===== src/rtl/jpeg_decode_seq_if.sv =====
// jpeg_decode_seq_if: run-control, ROM feed and MCU status signals of the JPEG decode sequencer
interface jpeg_decode_seq_if #(
  parameter int AW = 16
);
  logic          start;
  logic          abort;
  logic [AW-1:0] rom_addr;
  logic          dec_we;
  logic          dec_next;
  logic          cfg_en;
  logic [12:0]   cfg_mcu_w;
  logic [12:0]   cfg_mcu_h;
  logic          pix_end;
  logic [12:0]   pix_x_mcu;
  logic [12:0]   pix_y_mcu;
  logic          busy;
  logic          done;
  logic          err;
  logic [1:0]    err_code;
  logic [25:0]   mcu_cnt;
  modport master (
    input  start, abort, dec_next, cfg_en, cfg_mcu_w, cfg_mcu_h, pix_end, pix_x_mcu, pix_y_mcu,
    output rom_addr, dec_we, busy, done, err, err_code, mcu_cnt
  );
  modport slave (
    output start, abort, dec_next, cfg_en, cfg_mcu_w, cfg_mcu_h, pix_end, pix_x_mcu, pix_y_mcu,
    input  rom_addr, dec_we, busy, done, err, err_code, mcu_cnt
  );
endinterface


===== src/rtl/jpeg_decode_seq.sv =====
// jpeg_decode_seq: JPEG decode run-control sequencer (start/abort/done FSM, ROM addressing, MCU tracking).
// Optional stall watchdog enabled by defining JPEG_SEQ_WATCHDOG_EN.
module jpeg_decode_seq #(
  parameter int ROM_ADDR_WIDTH = 16,
  parameter int ROM_DEPTH      = 65536,
  parameter int WDOG_CYCLES    = 4096
) (
  input logic clk,
  input logic rst,
  jpeg_decode_seq_if.master bus
);
  typedef enum logic [1:0] {IDLE, FEED, DONE, ERR} state_t;
  localparam logic [ROM_ADDR_WIDTH-1:0] LAST = ROM_ADDR_WIDTH'(ROM_DEPTH - 1);
  state_t state, state_n;
  logic [ROM_ADDR_WIDTH-1:0] rom_addr, addr_n;
  logic [25:0] mcu_cnt, cnt_n;
  logic [12:0] mcu_w, mcu_h, w_n, h_n;
  logic [1:0] err_code, code_n;
  logic cfg_seen, seen_n, fin, geo, ovr, wd;
  // final MCU is judged against the geometry latched earlier, never the same-cycle cfg values
  assign fin = cfg_seen && bus.pix_end && bus.pix_x_mcu == mcu_w - 13'd1 && bus.pix_y_mcu == mcu_h - 13'd1;
  assign geo = bus.cfg_en && (bus.cfg_mcu_w == 13'd0 || bus.cfg_mcu_h == 13'd0);
  assign ovr = bus.dec_next && rom_addr == LAST;
`ifdef JPEG_SEQ_WATCHDOG_EN
  localparam int WW = $clog2(WDOG_CYCLES);
  logic [WW-1:0] wd_cnt;
  assign wd = state == FEED && !bus.dec_next && !bus.pix_end && wd_cnt == WW'(WDOG_CYCLES - 1);
  always_ff @(posedge clk)
    wd_cnt <= (rst || state != FEED || bus.dec_next || bus.pix_end) ? '0 : wd_cnt + 1'b1;
`else
  assign wd = 1'b0;
`endif
  always_ff @(posedge clk)
    state <= rst ? IDLE : state_n;
  always_comb begin
    state_n = state;
    addr_n  = rom_addr;
    cnt_n   = mcu_cnt;
    seen_n  = cfg_seen;
    w_n     = mcu_w;
    h_n     = mcu_h;
    code_n  = err_code;
    if (state != FEED) begin
      if (bus.start) begin
        state_n = FEED;
        addr_n  = '0;
        cnt_n   = '0;
        seen_n  = 1'b0;
        code_n  = 2'b00;
      end
    end else if (bus.abort) begin
      state_n = IDLE;
    end else begin
      addr_n = (bus.dec_next && !ovr) ? rom_addr + 1'b1 : rom_addr;
      cnt_n  = (cfg_seen && bus.pix_end) ? mcu_cnt + 26'd1 : mcu_cnt;
      seen_n = cfg_seen | bus.cfg_en;
      w_n    = bus.cfg_en ? bus.cfg_mcu_w : mcu_w;
      h_n    = bus.cfg_en ? bus.cfg_mcu_h : mcu_h;
      state_n = fin ? DONE : (geo || ovr || wd) ? ERR : FEED;
      code_n  = fin ? err_code : geo ? 2'b10 : ovr ? 2'b01 : wd ? 2'b11 : err_code;
    end
  end
  always_ff @(posedge clk)
    if (rst) begin
      rom_addr <= '0;
      mcu_cnt  <= '0;
      cfg_seen <= 1'b0;
      mcu_w    <= '0;
      mcu_h    <= '0;
      err_code <= '0;
    end else begin
      rom_addr <= addr_n;
      mcu_cnt  <= cnt_n;
      cfg_seen <= seen_n;
      mcu_w    <= w_n;
      mcu_h    <= h_n;
      err_code <= code_n;
    end
  assign bus.rom_addr = rom_addr;
  assign bus.dec_we   = state == FEED;
  assign bus.busy     = state == FEED;
  assign bus.done     = state == DONE;
  assign bus.err      = state == ERR;
  assign bus.err_code = err_code;
  assign bus.mcu_cnt  = mcu_cnt;
endmodule


===== src/flat_wrapper.sv =====
// flat-port wrapper written by rule: the top's interface ports become plain ports
module jpeg_decode_seq_flat 
#(
  parameter int ROM_ADDR_WIDTH = 16,
  parameter int ROM_DEPTH      = 65536,
  parameter int WDOG_CYCLES    = 4096
)
  (clk, rst, bus_start, bus_abort, bus_dec_next, bus_cfg_en, bus_cfg_mcu_w, bus_cfg_mcu_h, bus_pix_end, bus_pix_x_mcu, bus_pix_y_mcu, bus_rom_addr, bus_dec_we, bus_busy, bus_done, bus_err, bus_err_code, bus_mcu_cnt);
  jpeg_decode_seq_if #(.AW(16)) bus_i ();
  input logic clk;
  input logic rst;
  input wire logic [$bits(bus_i.start)-1:0] bus_start;
  input wire logic [$bits(bus_i.abort)-1:0] bus_abort;
  input wire logic [$bits(bus_i.dec_next)-1:0] bus_dec_next;
  input wire logic [$bits(bus_i.cfg_en)-1:0] bus_cfg_en;
  input wire logic [$bits(bus_i.cfg_mcu_w)-1:0] bus_cfg_mcu_w;
  input wire logic [$bits(bus_i.cfg_mcu_h)-1:0] bus_cfg_mcu_h;
  input wire logic [$bits(bus_i.pix_end)-1:0] bus_pix_end;
  input wire logic [$bits(bus_i.pix_x_mcu)-1:0] bus_pix_x_mcu;
  input wire logic [$bits(bus_i.pix_y_mcu)-1:0] bus_pix_y_mcu;
  output wire logic [$bits(bus_i.rom_addr)-1:0] bus_rom_addr;
  output wire logic [$bits(bus_i.dec_we)-1:0] bus_dec_we;
  output wire logic [$bits(bus_i.busy)-1:0] bus_busy;
  output wire logic [$bits(bus_i.done)-1:0] bus_done;
  output wire logic [$bits(bus_i.err)-1:0] bus_err;
  output wire logic [$bits(bus_i.err_code)-1:0] bus_err_code;
  output wire logic [$bits(bus_i.mcu_cnt)-1:0] bus_mcu_cnt;
  assign bus_i.start = bus_start;
  assign bus_i.abort = bus_abort;
  assign bus_i.dec_next = bus_dec_next;
  assign bus_i.cfg_en = bus_cfg_en;
  assign bus_i.cfg_mcu_w = bus_cfg_mcu_w;
  assign bus_i.cfg_mcu_h = bus_cfg_mcu_h;
  assign bus_i.pix_end = bus_pix_end;
  assign bus_i.pix_x_mcu = bus_pix_x_mcu;
  assign bus_i.pix_y_mcu = bus_pix_y_mcu;
  assign bus_rom_addr = bus_i.rom_addr;
  assign bus_dec_we = bus_i.dec_we;
  assign bus_busy = bus_i.busy;
  assign bus_done = bus_i.done;
  assign bus_err = bus_i.err;
  assign bus_err_code = bus_i.err_code;
  assign bus_mcu_cnt = bus_i.mcu_cnt;
  jpeg_decode_seq #(.ROM_ADDR_WIDTH(ROM_ADDR_WIDTH), .ROM_DEPTH(ROM_DEPTH), .WDOG_CYCLES(WDOG_CYCLES)) u_core (.clk(clk), .rst(rst), .bus(bus_i));
endmodule

===== config.mk =====
export PLATFORM = ihp-sg13g2
export DESIGN_NAME = jpeg_decode_seq_flat
export DESIGN_NICKNAME = d
export VERILOG_FILES = /design/src/rtl/jpeg_decode_seq_if.sv /design/src/rtl/jpeg_decode_seq.sv /design/src/flat_wrapper.sv
export SDC_FILE = /design/constraint.sdc
export NUM_CORES = 1
export LEC_CHECK = 0
export ABC_CLOCK_PERIOD_IN_PS = 3700
export BUFFER_PORTS_ARGS = -buffer_cell sg13g2_buf_2
export CAP_MARGIN = 15
export CORE_ASPECT_RATIO = 1.75
export CORE_MARGIN = 17
export CORE_UTILIZATION = 60
export DETAILED_ROUTE_END_ITERATION = 7
export PLACE_DENSITY = 0.88
export SLEW_MARGIN = 30
export SYNTH_ARGS = -nofsm -noshare
export SYNTH_HDL_FRONTEND = slang
export SYNTH_SLANG_ARGS = --single-unit

===== constraint.sdc =====
create_clock -name clk -period 3.7 [get_ports clk]
set_clock_uncertainty 0.15 [all_clocks]
set_input_delay 0.555 -clock clk [delete_from_list [all_inputs] [get_ports clk]]
set_output_delay 0.555 -clock clk [all_outputs]
set_load 0.02 [all_outputs]

==> impl_metrics.csv, run 1 <==
group,metric,value,unit
layout,layout_common_cells,"106 x buf_2, 80 x nand2_1, 73 x dfrbpq_1, 73 x tiehi, 66 x nor2_1",
clock_network,cts_buffer_depth,2,
routing,drt-wirelength-per-cell,23.63,um
worst_setup_path,rrSetupSlack,1770,ps
layout,layout_commonest_cell,"buf_2",
global_route,antenna_found_initial,0,
clock_network,cts_setup_buffers,0,
logic_synthesis,synth_seq_cells,73,
floorplanning,die_w,121.1,um
sta,slew_headroom,85.31,%
global_route,grt_max_degree,17,
sta,worst_pin_slew,368.4,ps
routing,vias_per_cell,5.778,
global_route,grt_pass1_wl,26450,um
logic_synthesis,yosysSeqAreaShare,44.89,%
worst_setup_path,worstPathRequired,3690,ps
worst_setup_path,worstPathMaxFanout,5,
floorplanning,n_tap_cell,0,
worst_setup_path,worstSetupPathDepth,7,
worst_setup_path,end_kind,"flop",
clock_network,cts_tree,"done",
floorplanning,num_rows,39,
layout,fin_util,80.10,%
global_route,globalRouteTotalUtil,10.55,%
logic_synthesis,yosysUniqueCellTypes,34,
floorplanning,core-area,0.01274,mm2
clock_network,insertion_delay,300,ps
logic_synthesis,yosysWarnings,1,
logic_synthesis,synth.avg_cell_area,15.15,um2
layout,n_antenna_cell,0,
placed_design,dp_cells,700,
power_and_ir_drop,finalPower,2.129,mW
routing,vias,4183,
worst_setup_path,criticalPathCategory,"flop to flop",
outcome,status,"finished with violations",
worst_setup_path,worstReg2RegEnd,"u_core.state[1]",
clock_network,cts_made_buffers,17,
min_path,hold_path.class,"flop to flop",
worst_setup_path,r2r-start,"u_core.mcu_h[0]",
routing,firstDrtPassIters,4,
placed_design,post_dp_cell_area,0.009415,mm2
worst_setup_path,crit_top_cell,"nor4_2",
sta,drv_fanout,1,
sta,hold_violations,0,
routing,first_iter_violations,349,
layout,areaGrowthSynthToFinish,28.06,%
layout,stdcell_area,0.01020,mm2
layout,fillers,570,
power_and_ir_drop,power_density,208.7,mW/mm2
clock_network,cts_root_buf,"buf_8",
sta,slew_viol_final,0,
placed_design,io_buffer_count,106,
worst_setup_path,cp_slowest_cell,"nand4_1",
placed_design,dp_hpwl,13820,um
sta,tns,0,ps
clock_network,cts_resized,0,
sta,max_freq,518.3,MHz
sta,setup_viol,0,
clock_network,clk_pin_slew_worst_paths,30,ps
worst_setup_path,crit_family,"simple AND/OR/NAND/NOR gates",
logic_synthesis,synth_ff_type,"dfrbpq_1",
worst_setup_path,worstPathArrival,1920,ps
worst_setup_path,path_cells,"nor4_2 > nand4_1 > nor2_1 > mux2_1 > nor4_2 > nand2_1 > a221oi_1",
floorplanning,ios,107,
worst_setup_path,reg2reg_depth,7,
floorplanning,die_h,186.4,um
clock_network,hold_buffers,0,
sta,fin_crit_sh,52.14,%
worst_setup_path,cpPeakStageDelay,290,ps
worst_setup_path,critPathBufInv,0,
logic_synthesis,synthCells,526,
worst_setup_path,startpoint,"u_core.mcu_h[0]",
clock_network,htreeDepth,4,
worst_setup_path,start_kind,"flop",
worst_setup_path,cp-endpoint,"u_core.state[1]",
layout,drive_gt1_share,18.65,%
routing,drtAntennaViolNets,0,
routing,wirelength,17110,um
global_route,grt_pass1_vias,3988,
outcome,violations,"fanout limit",
placed_design,gp_congestion,0.5196,
layout,final_cells,724,
global_route,overflow,0,
logic_synthesis,synth_area,0.007967,mm2
floorplanning,die_area,0.02258,mm2
power_and_ir_drop,p_leak,215.0,nW
power_and_ir_drop,peakVddDrop,2.020,mV
run,maxCapViolCount,0,
floorplanning,start_util,62.55,%
sta,rsz0062_at_grt,"no",
sta,fin_crit,1929,ps
routing,drc_errors,0,
clock_network,cts_sinks,73,
layout,fin_nets,778,
[worst reg2reg max path: stages (launching register included)]
cell      delay (ps)
dfrbpq_1         220
nor4_2           280
nand4_1          290
nor2_1           120
mux2_1           200
nor4_2           250
nand2_1          110
a221oi_1         170
[registers in the layout (all words and copies together), names as in the netlist]
name,count
u_core.state,2
u_core.bus.err_code,2
u_core.mcu_w,13
u_core.bus.rom_addr,16
u_core.mcu_h,13
u_core.bus.mcu_cnt,26
u_core.cfg_seen,1
[worst min path at each step]
stage                     from              end  slack, ps  cells past startpoint
2_1_floorplan  u_core.cfg_seen  u_core.cfg_seen        120                      2
3_3_place_gp   u_core.cfg_seen  u_core.cfg_seen        140                      2
3_5_place_dp   u_core.cfg_seen  u_core.cfg_seen        150                      2
4_1_cts        u_core.cfg_seen  u_core.cfg_seen        150                      2
5_1_grt        u_core.cfg_seen  u_core.cfg_seen        170                      2
6_report       u_core.cfg_seen  u_core.cfg_seen        150                      2
[cells in the mapped netlist, types with 10 or more instances]
cell type / count / area [um2]
a21oi_1: 44 / 399.2
inv_1: 21 / 114.3
xnor2_1: 18 / 261.3
o21ai_1: 17 / 154.2
nand4_1: 14 / 152.4
mux2_1: 18 / 326.6
nor2_1: 66 / 479.0
nor2b_1: 10 / 90.72
nor3_1: 31 / 281.2
buf_1: 18 / 130.6
dfrbpq_1: 73 / 3576
nand3_1: 19 / 172.4
xor2_1: 27 / 391.9
nand2_1: 80 / 580.6
[power by group]
group | internal, mW | switching [mW] | total (mW)
clock network | 0.651 | 0.265 | 0.916
registers | 1.08 | 0.00515 | 1.08
logic | 0.0541 | 0.0754 | 0.130
[metal layers]
layer	wire (um)	vias to the layer above	share of wire (%)	global-route usage, %
Metal1	-	2180	-	-
Metal2	10190	1862	60	30.98
Metal3	6123	141	36	13.14
Metal4	790	0	4.6	0
Metal5	0	-	0	0
[through the flow]
step | setup WS (ps) | hold WS, ps
3_3_place_gp | 1760 | 136.2
5_1_grt | 1591 | 169.9
6_report | 1771 | 153.4
4_1_cts | 1750 | 153.0
3_5_place_dp | 1702 | 150.0
2_1_floorplan | 1943 | 119.4
[kinds of logic (layout without fill, tap and decap cells)]
family | count (synthesis) | count (layout) | synth area share, %
AND/OR/NAND/NOR | 273 | 273 | 30.24
flip-flops | 73 | 73 | 44.89
buffers and inverters | 43 | 169 | 3.530
other | 1 | 73 | 0.09110
XOR/XNOR | 45 | 45 | 8.199
multiplexers | 18 | 18 | 4.099
AO/OA/AOI/OAI | 73 | 73 | 8.950
[final cells by class]
class,instances,area (um2),share of cell area [%]
Clock buffer,17,749.3,7.345
Clock inverter,7,38.10,0.3735
Timing Repair Buffer,124,1092,10.71
Sequential cell,73,3576,35.05
Tie cell,73,529.8,5.193
Multi-Input combinational cell,409,4102,40.21
Inverter,21,114.3,1.120
Power figures use the tool's default switching activity.
==> run 2: changes to the inputs <==
--- a/config.mk
+++ b/config.mk
@@ -5,14 +5,15 @@
 export SDC_FILE = /design/constraint.sdc
 export NUM_CORES = 1
 export LEC_CHECK = 0
-export ABC_CLOCK_PERIOD_IN_PS = 3700
+export ABC_AREA = 1
+export ABC_CLOCK_PERIOD_IN_PS = 1700
 export BUFFER_PORTS_ARGS = -buffer_cell sg13g2_buf_2
 export CAP_MARGIN = 15
 export CORE_ASPECT_RATIO = 1.75
 export CORE_MARGIN = 17
-export CORE_UTILIZATION = 60
+export CORE_UTILIZATION = 50
 export DETAILED_ROUTE_END_ITERATION = 7
-export PLACE_DENSITY = 0.88
+export PLACE_DENSITY = 0.78
 export SLEW_MARGIN = 30
 export SYNTH_ARGS = -nofsm -noshare
 export SYNTH_HDL_FRONTEND = slang
==> constraint.sdc (replaced) <==
create_clock -name clk -period 1.7 [get_ports clk]
set_clock_uncertainty 0.15 [all_clocks]
set_input_delay 0.255 -clock clk [delete_from_list [all_inputs] [get_ports clk]]
set_output_delay 0.255 -clock clk [all_outputs]
set_load 0.02 [all_outputs]
==> run 2 against run 1 <==
The run ends with fanout limit, setup timing unresolved. Synthesized cell count is 12% higher. Cell count is 34% higher. Cell area is 17% higher. Combinational power grew to 5.1 times the previous value. Power grew 140%. Setup slack got worse by 2100 ps. Critical path depth is 12 higher. Non-clock buffer count grew 174. Via count increased by 24%. Critical path type unchanged. Largest cell class unchanged. Largest power group unchanged.
==> impl_metrics.csv, run 2 <==
group,metric,value,unit
worst_setup_path,worstPathRequired,1720,ps
logic_synthesis,synth_top_cells_by_count,"119 x nand2_1, 78 x inv_1, 73 x dfrbpq_1",
layout,multi_input_area,0.003981,mm2
power_and_ir_drop,internal_power,4.156,mW
layout,drive_gt1_share,24.59,%
logic_synthesis,synth_seq_cells,73,
routing,drc_errors,0,
sta,fin_ws,-330.5,ps
logic_synthesis,synth_top_area_share,45.03,%
floorplanning,num_rows,43,
logic_synthesis,synth_area,0.007942,mm2
layout,regArea,0.003589,mm2
floorplanning,n_tap_cell,0,
layout,fillers,674,
layout,top_regs,"u_core.bus.mcu_cnt: 26 flops, u_core.bus.rom_addr: 16 flops",
layout,n_antenna_cell,0,
sta,worst_pin_slew,189.7,ps
worst_setup_path,end_kind,"flop",
logic_synthesis,yosysSeqAreaShare,45.03,%
routing,wirelength,20630,um
layout,largest-register,"u_core.bus.mcu_cnt",
layout,layout_common_cells,"174 x buf_1, 123 x buf_2, 99 x nand2_1, 79 x inv_1, 73 x tiehi",
worst_setup_path,worstPathMaxFanout,6,
clock_network,cts_made_buffers,17,
sta,hold_violations,0,
routing,first_iter_violations,387,
sta,drv_fanout,1,
global_route,grt_pass1_vias,4987,
clock_network,hold_buffers,0,
placed_design,io_buffer_count,106,
clock_network,cts_buffer_depth,2,
placed_design,gp_congestion,0.5609,
routing,wl_metal3,7609,um
sta,slew_headroom,92.44,%
power_and_ir_drop,pwr-share-comb,12.9,%
placed_design,place_ws,-367.0,ps
logic_synthesis,synth_ff_type,"dfrbpq_1",
sta,max_freq,492.5,MHz
routing,drtAntennaViolNets,0,
logic_synthesis,synth_area_leaders,"dfrbpq_1 45%, nand2_1 11%, a21oi_1 6.6%",
clock_network,insertion_delay,290,ps
clock_network,cts_sinks,73,
floorplanning,ios,107,
sta,rsz0062_at_grt,"yes",
worst_setup_path,start_kind,"flop",
layout,layout_commonest_cell,"buf_1",
run,maxCapViolCount,0,
logic_synthesis,yosysUniqueCellTypes,32,
min_path,hold_path.class,"primary input to flop",
power_and_ir_drop,p_leak,300.4,nW
routing,drt-wirelength-per-cell,21.23,um
outcome,violations,"fanout limit, setup timing",
layout,areaGrowthSynthToFinish,49.69,%
floorplanning,start_util,51.67,%
clock_network,cts_root_buf,"buf_8",
routing,wl_metal2,11350,um
logic_synthesis,yosysWarnings,1,
routing,firstDrtPassIters,5,
outcome,status,"finished with violations",
power_and_ir_drop,power_frac_clock,40.3,%
logic_synthesis,synth.largest_area_cell,"dfrbpq_1",
routing,vias_per_cell,5.355,
worst_setup_path,worstPathArrival,2050,ps
clock_network,clk_pin_slew_worst_paths,30,ps
routing,metal4_length,1670,um
power_and_ir_drop,switching_share,19.55,%
power_and_ir_drop,peakVddDrop,8.073,mV
placed_design,dp_hpwl,15590,um
global_route,grt_pass1_wl,31260,um
logic_synthesis,synth.avg_cell_area,13.44,um2
routing,vias,5205,
sta,fin_crit,2031,ps
logic_synthesis,yosys.cell_count.top_type,"nand2_1",
global_route,overflow,0,
sta,fin_crit_sh,119.4,%
layout,largest_reg_flops,26,
logic_synthesis,synthCells,591,
power_and_ir_drop,power_density,434.5,mW/mm2
floorplanning,die_area,0.02595,mm2
clock_network,htreeDepth,4,
sta,fin_hold_ws,25.95,ps
power_and_ir_drop,p_switching,1.010,mW
floorplanning,core-area,0.01537,mm2
layout,fin_nets,1018,
sta,setup_viol,24,
floorplanning,die_w,129.3,um
sta,slew_viol_final,0,
global_route,antenna_found_initial,0,
global_route,grt_max_degree,17,
worst_setup_path,criticalPathCategory,"flop to flop",
clock_network,cts_tree,"done",
power_and_ir_drop,seqPwrFrac,46.8,%
floorplanning,die_h,200.7,um
global_route,globalRouteTotalUtil,10.83,%
run 2: cell count changes after synthesis, sizes merged, moves of 12 or more:
cell | before | now
inv | 21 | 79
o21ai | 17 | 44
nand3 | 19 | 31
mux2 | 18 | 0
nand2 | 81 | 127
a21oi | 45 | 59
xor2 | 27 | 5
run 2: path summary, 6_finish.rpt:
check                           depth (start not counted)                   start  slack (ps)                endpoint
worst min register to register                          2        u_core.mcu_h[12]         150        u_core.mcu_h[12]
worst max register to register                         19  u_core.bus.rom_addr[0]        -330  u_core.bus.rom_addr[5]
worst max-delay path                                   19  u_core.bus.rom_addr[0]        -330  u_core.bus.rom_addr[5]
worst min-delay path                                    3        bus_cfg_mcu_w[8]          30         u_core.mcu_w[8]
run 2: logic make-up after synthesis:
family,Yosys count,share of synthesized area (%)
AND/OR/NAND/NOR,287,30.36
flip-flops,73,45.03
XOR/XNOR,21,3.838
buffers and inverters,100,7.859
AO/OA/AOI/OAI,109,12.82
other,1,0.09139
run 2: what timing repair did:
| item | CTS | global route |
|---|---|---|
| resized for setup | 46 | 29 |
| pin swaps | 19 | 34 |
| setup endpoints to repair | 30 | 35 |
| setup buffers | 44 | 25 |
run 2: power groups by stage:
stage	clock [mW]	combinational, mW	sequential, mW
floorplan	0	0.327	2.45
global placement	0	0.562	2.44
detailed placement	0	0.579	2.44
CTS	2.10	0.627	2.42
global route	2.19	0.733	2.42
finish	2.08	0.665	2.42
run 2: layout make-up:
cell class	count	share of cell area [%]
flip-flops and latches	73	30.19
multi-input cells	417	33.49
inverters	79	3.755
clock buffers	25	6.792
tie cells	73	4.457
clock inverters	7	0.3205
repair buffers	298	21.00
run 2: per-stage QoR:
step | area [um2] | power, mW | std cells | TNS (ps) | utilization, %
after global routing | 11890 | 5.340 | 972 | -8973 | 77.35
final | 11890 | 5.166 | 972 | -5910 | 77.35
after global placement | 10290 | 2.999 | 883 | -2684 | 66.96
after floorplan | 8495 | 2.776 | 663 | -3326 | -
after CTS | 11660 | 5.147 | 956 | -4046 | 75.85
after detailed placement | 10290 | 3.017 | 883 | -4457 | 66.96
run 2: per-layer routing:
| metal | vias to the layer above | track usage (%) | part of all wire, % |
|---|---|---|---|
| Metal1 | 2664 | - | - |
| Metal2 | 2285 | 30.25 | 55 |
| Metal3 | 256 | 14.07 | 37 |
| Metal4 | 0 | 0.7290 | 8.1 |
| Metal5 | - | 0 | 0 |
run 2: critical path: stages (launching register included):
cell and delay, ps:
dfrbpq_2 190, nand2_2 60, nor2_2 80, nand2_2 60, nor2_2 70, nand3_1 110, nor2_2 90, nand2_2 70
nor2_2 80, nand3_1 120, nor2_2 110, nand2_2 70, nor2b_2 60, nand2_1 60, nand3_1 50, nand2_2 120
buf_8 120, buf_8 70, o21ai_1 100, a21oi_1 50
==> run 3: changes to the inputs <==
--- a/config.mk
+++ b/config.mk
@@ -13,7 +13,7 @@
 export CORE_MARGIN = 17
 export CORE_UTILIZATION = 50
 export DETAILED_ROUTE_END_ITERATION = 7
-export PLACE_DENSITY = 0.78
+export PLACE_DENSITY_LB_ADDON = 0.1
 export SLEW_MARGIN = 30
 export SYNTH_ARGS = -nofsm -noshare
 export SYNTH_HDL_FRONTEND = slang
==> run 3 against run 2 <==
Cell count decreased by 1.9%. Critical path type unchanged. Worst hold slack got worse by 1.9 ps. Cell area increased by 0.43%. Wire length decreased by 1.7%. Highest routed layer is now Metal5. Fmax decreased by 0.54%. The flow still finishes with violations (fanout limit, setup timing). Critical endpoint is now u_core.bus.rom_addr[14]. Die area unchanged. Sequential cell count unchanged.
==> impl_metrics.csv, run 3 (synthesis gave the netlist of run 2 again) <==
group,metric,value,unit
outcome,status,"finished with violations",
outcome,violations,"fanout limit, setup timing",
worst_setup_path,reg2reg_depth,19,
power_and_ir_drop,finalPower,5.171,mW
sta,worst_pin_slew,246.0,ps
clock_network,cts_tree,"done",
routing,vias,5045,
placed_design,dp_hpwl,15210,um
global_route,grt_pass1_vias,4870,
sta,fin_crit,2041,ps
sta,slew_viol_final,0,
layout,layout_common_cells,"158 x buf_1, 118 x buf_2, 98 x nand2_1, 80 x inv_1, 73 x tiehi",
layout,multi_input_area,0.004023,mm2
sta,rsz0062_at_grt,"yes",
min_path,hold_depth,3,
layout,n_antenna_cell,0,
run,maxCapViolCount,0,
clock_network,clk_pin_slew_worst_paths,30,ps
layout,drive_gt1_share,25.68,%
layout,fin_nets,1002,
routing,firstDrtPassIters,5,
floorplanning,start_util,51.67,%
routing,wirelength,20280,um
layout,areaGrowthSynthToFinish,50.33,%
sta,setup_viol,20,
clock_network,cts_buffer_depth,2,
sta,tns,-5877,ps
floorplanning,core-area,0.01537,mm2
global_route,overflow,0,
global_route,grt_pass1_wl,30520,um
routing,drtAntennaViolNets,0,
min_path,hold_path.class,"primary input to flop",
sta,fin_hold_ws,24.05,ps
routing,drt-wirelength-per-cell,21.25,um
worst_setup_path,worstPathMaxFanout,5,
floorplanning,num_rows,43,
placed_design,place_ws,-384.6,ps
floorplanning,die_h,200.7,um
layout,largest-register,"u_core.bus.mcu_cnt",
clock_network,cts_made_buffers,17,
power_and_ir_drop,peakVddDrop,10.04,mV
global_route,globalRouteTotalUtil,10.51,%
worst_setup_path,rrSetupSlack,-340,ps
layout,fillers,706,
worst_setup_path,worstPathArrival,2060,ps
floorplanning,die_area,0.02595,mm2
sta,max_freq,489.9,MHz
routing,first_iter_violations,379,
worst_setup_path,criticalPathCategory,"flop to flop",
min_path,min_delay_worst_endpoint,"u_core.mcu_h[9]",
sta,fin_ws,-341.4,ps
routing,vias_per_cell,5.288,
layout,regArea,0.003591,mm2
sta,drv_fanout,1,
worst_setup_path,worstPathRequired,1720,ps
worst_setup_path,start_kind,"flop",
floorplanning,n_tap_cell,0,
layout,layout_commonest_cell,"buf_1",
clock_network,cts_sinks,73,
layout,top_regs,"u_core.bus.mcu_cnt: 26 flops, u_core.bus.rom_addr: 16 flops",
sta,hold_violations,0,
global_route,antenna_found_initial,0,
power_and_ir_drop,power_density,433.1,mW/mm2
worst_setup_path,worstReg2RegEnd,"u_core.bus.rom_addr[14]",
floorplanning,ios,107,
sta,fin_crit_sh,120.1,%
layout,fin_util,77.68,%
global_route,grt_max_degree,17,
layout,largest_reg_flops,26,
routing,drc_errors,0,
sta,slew_headroom,90.19,%
floorplanning,die_w,129.3,um
placed_design,gp_congestion,0.5179,
worst_setup_path,r2r-start,"u_core.bus.rom_addr[0]",
clock_network,insertion_delay,290,ps
power_and_ir_drop,p_leak,292.3,nW
worst_setup_path,end_kind,"flop",
placed_design,io_buffer_count,106,
clock_network,htreeDepth,4,
clock_network,cts_root_buf,"buf_8",
min_path,worstHoldStart,"bus_cfg_mcu_h[9]",
-- run 3: changes by cell type in the layout (fill, tap and decap cells not counted), sizes merged --
cell	previous run	this run
dlygate4sd3	0	1
buf	323	304
-- run 3: worst max-delay path by stage --
stage | cells past startpoint | slack, ps | start | to
4_1_cts | 18 | -300 | u_core.mcu_w[0] | u_core.bus.err_code[1]
6_report | 19 | -340 | u_core.bus.rom_addr[0] | u_core.bus.rom_addr[14]
5_1_grt | 19 | -470 | u_core.mcu_w[0] | u_core.state[1]
3_5_place_dp | 18 | -380 | u_core.mcu_w[4] | u_core.bus.err_code[1]
3_3_place_gp | 18 | -260 | u_core.mcu_w[0] | u_core.bus.err_code[1]
2_1_floorplan | 19 | -210 | u_core.bus.rom_addr[0] | u_core.bus.rom_addr[9]
-- run 3: worst max-delay path: stages (launching register included) --
cell      delay (ps)
dfrbpq_2         190
nand2_2           70
nor2_2            80
nand2_2           60
nor2_2            80
nand3_1          140
nor2_2           100
nand2_2           60
nor2_2            60
nand3_1          110
nor2_2            90
nand2_2           70
nor2b_2           90
nand2_2           60
nand3_1           50
nand2_2           70
buf_8            120
buf_8             90
o21ai_1           50
nor2b_2          140
-- run 3: routing by layer --
| metal | vias to the layer above | routed length (um) | GRT usage, % |
|---|---|---|---|
| Metal2 | 2221 | 11930 | 30.23 |
| Metal4 | 6 | 1189 | 0.2667 |
| Metal3 | 183 | 7112 | 13.31 |
| Metal1 | 2635 | - | - |
| Metal5 | - | 44 | 0 |
-- run 3: final cells by class --
type / instances / area share, %
Multi-Input combinational cell: 417 / 33.69
Sequential cell: 73 / 30.08
Inverter: 79 / 3.921
Clock buffer: 23 / 6.641
Clock inverter: 7 / 0.3191
Tie cell: 73 / 4.438
Timing Repair Buffer: 282 / 20.91
-- run 3: repair_timing --
action / CTS / global route
pin swaps: 16 / 35
hold buffers: 1 / 0
endpoints found under the setup margin: 26 / 36
resized for setup: 42 / 48
setup buffers: 35 / 12
hold endpoints to repair: 3 / 0
-- run 3: metrics by stage --
step / instances / area [um2]
2_1_floorplan: 663 / 8495
3_5_place_dp: 884 / 10280
3_3_place_gp: 884 / 10280
6_report: 954 / 11940
4_1_cts: 948 / 11630
5_1_grt: 954 / 11940
-- run 3: report_power, final --
part           internal, mW  switching [mW]  total, mW
Clock                  1.46           0.602       2.06
Sequential             2.40          0.0207       2.42
Combinational         0.307           0.386      0.694
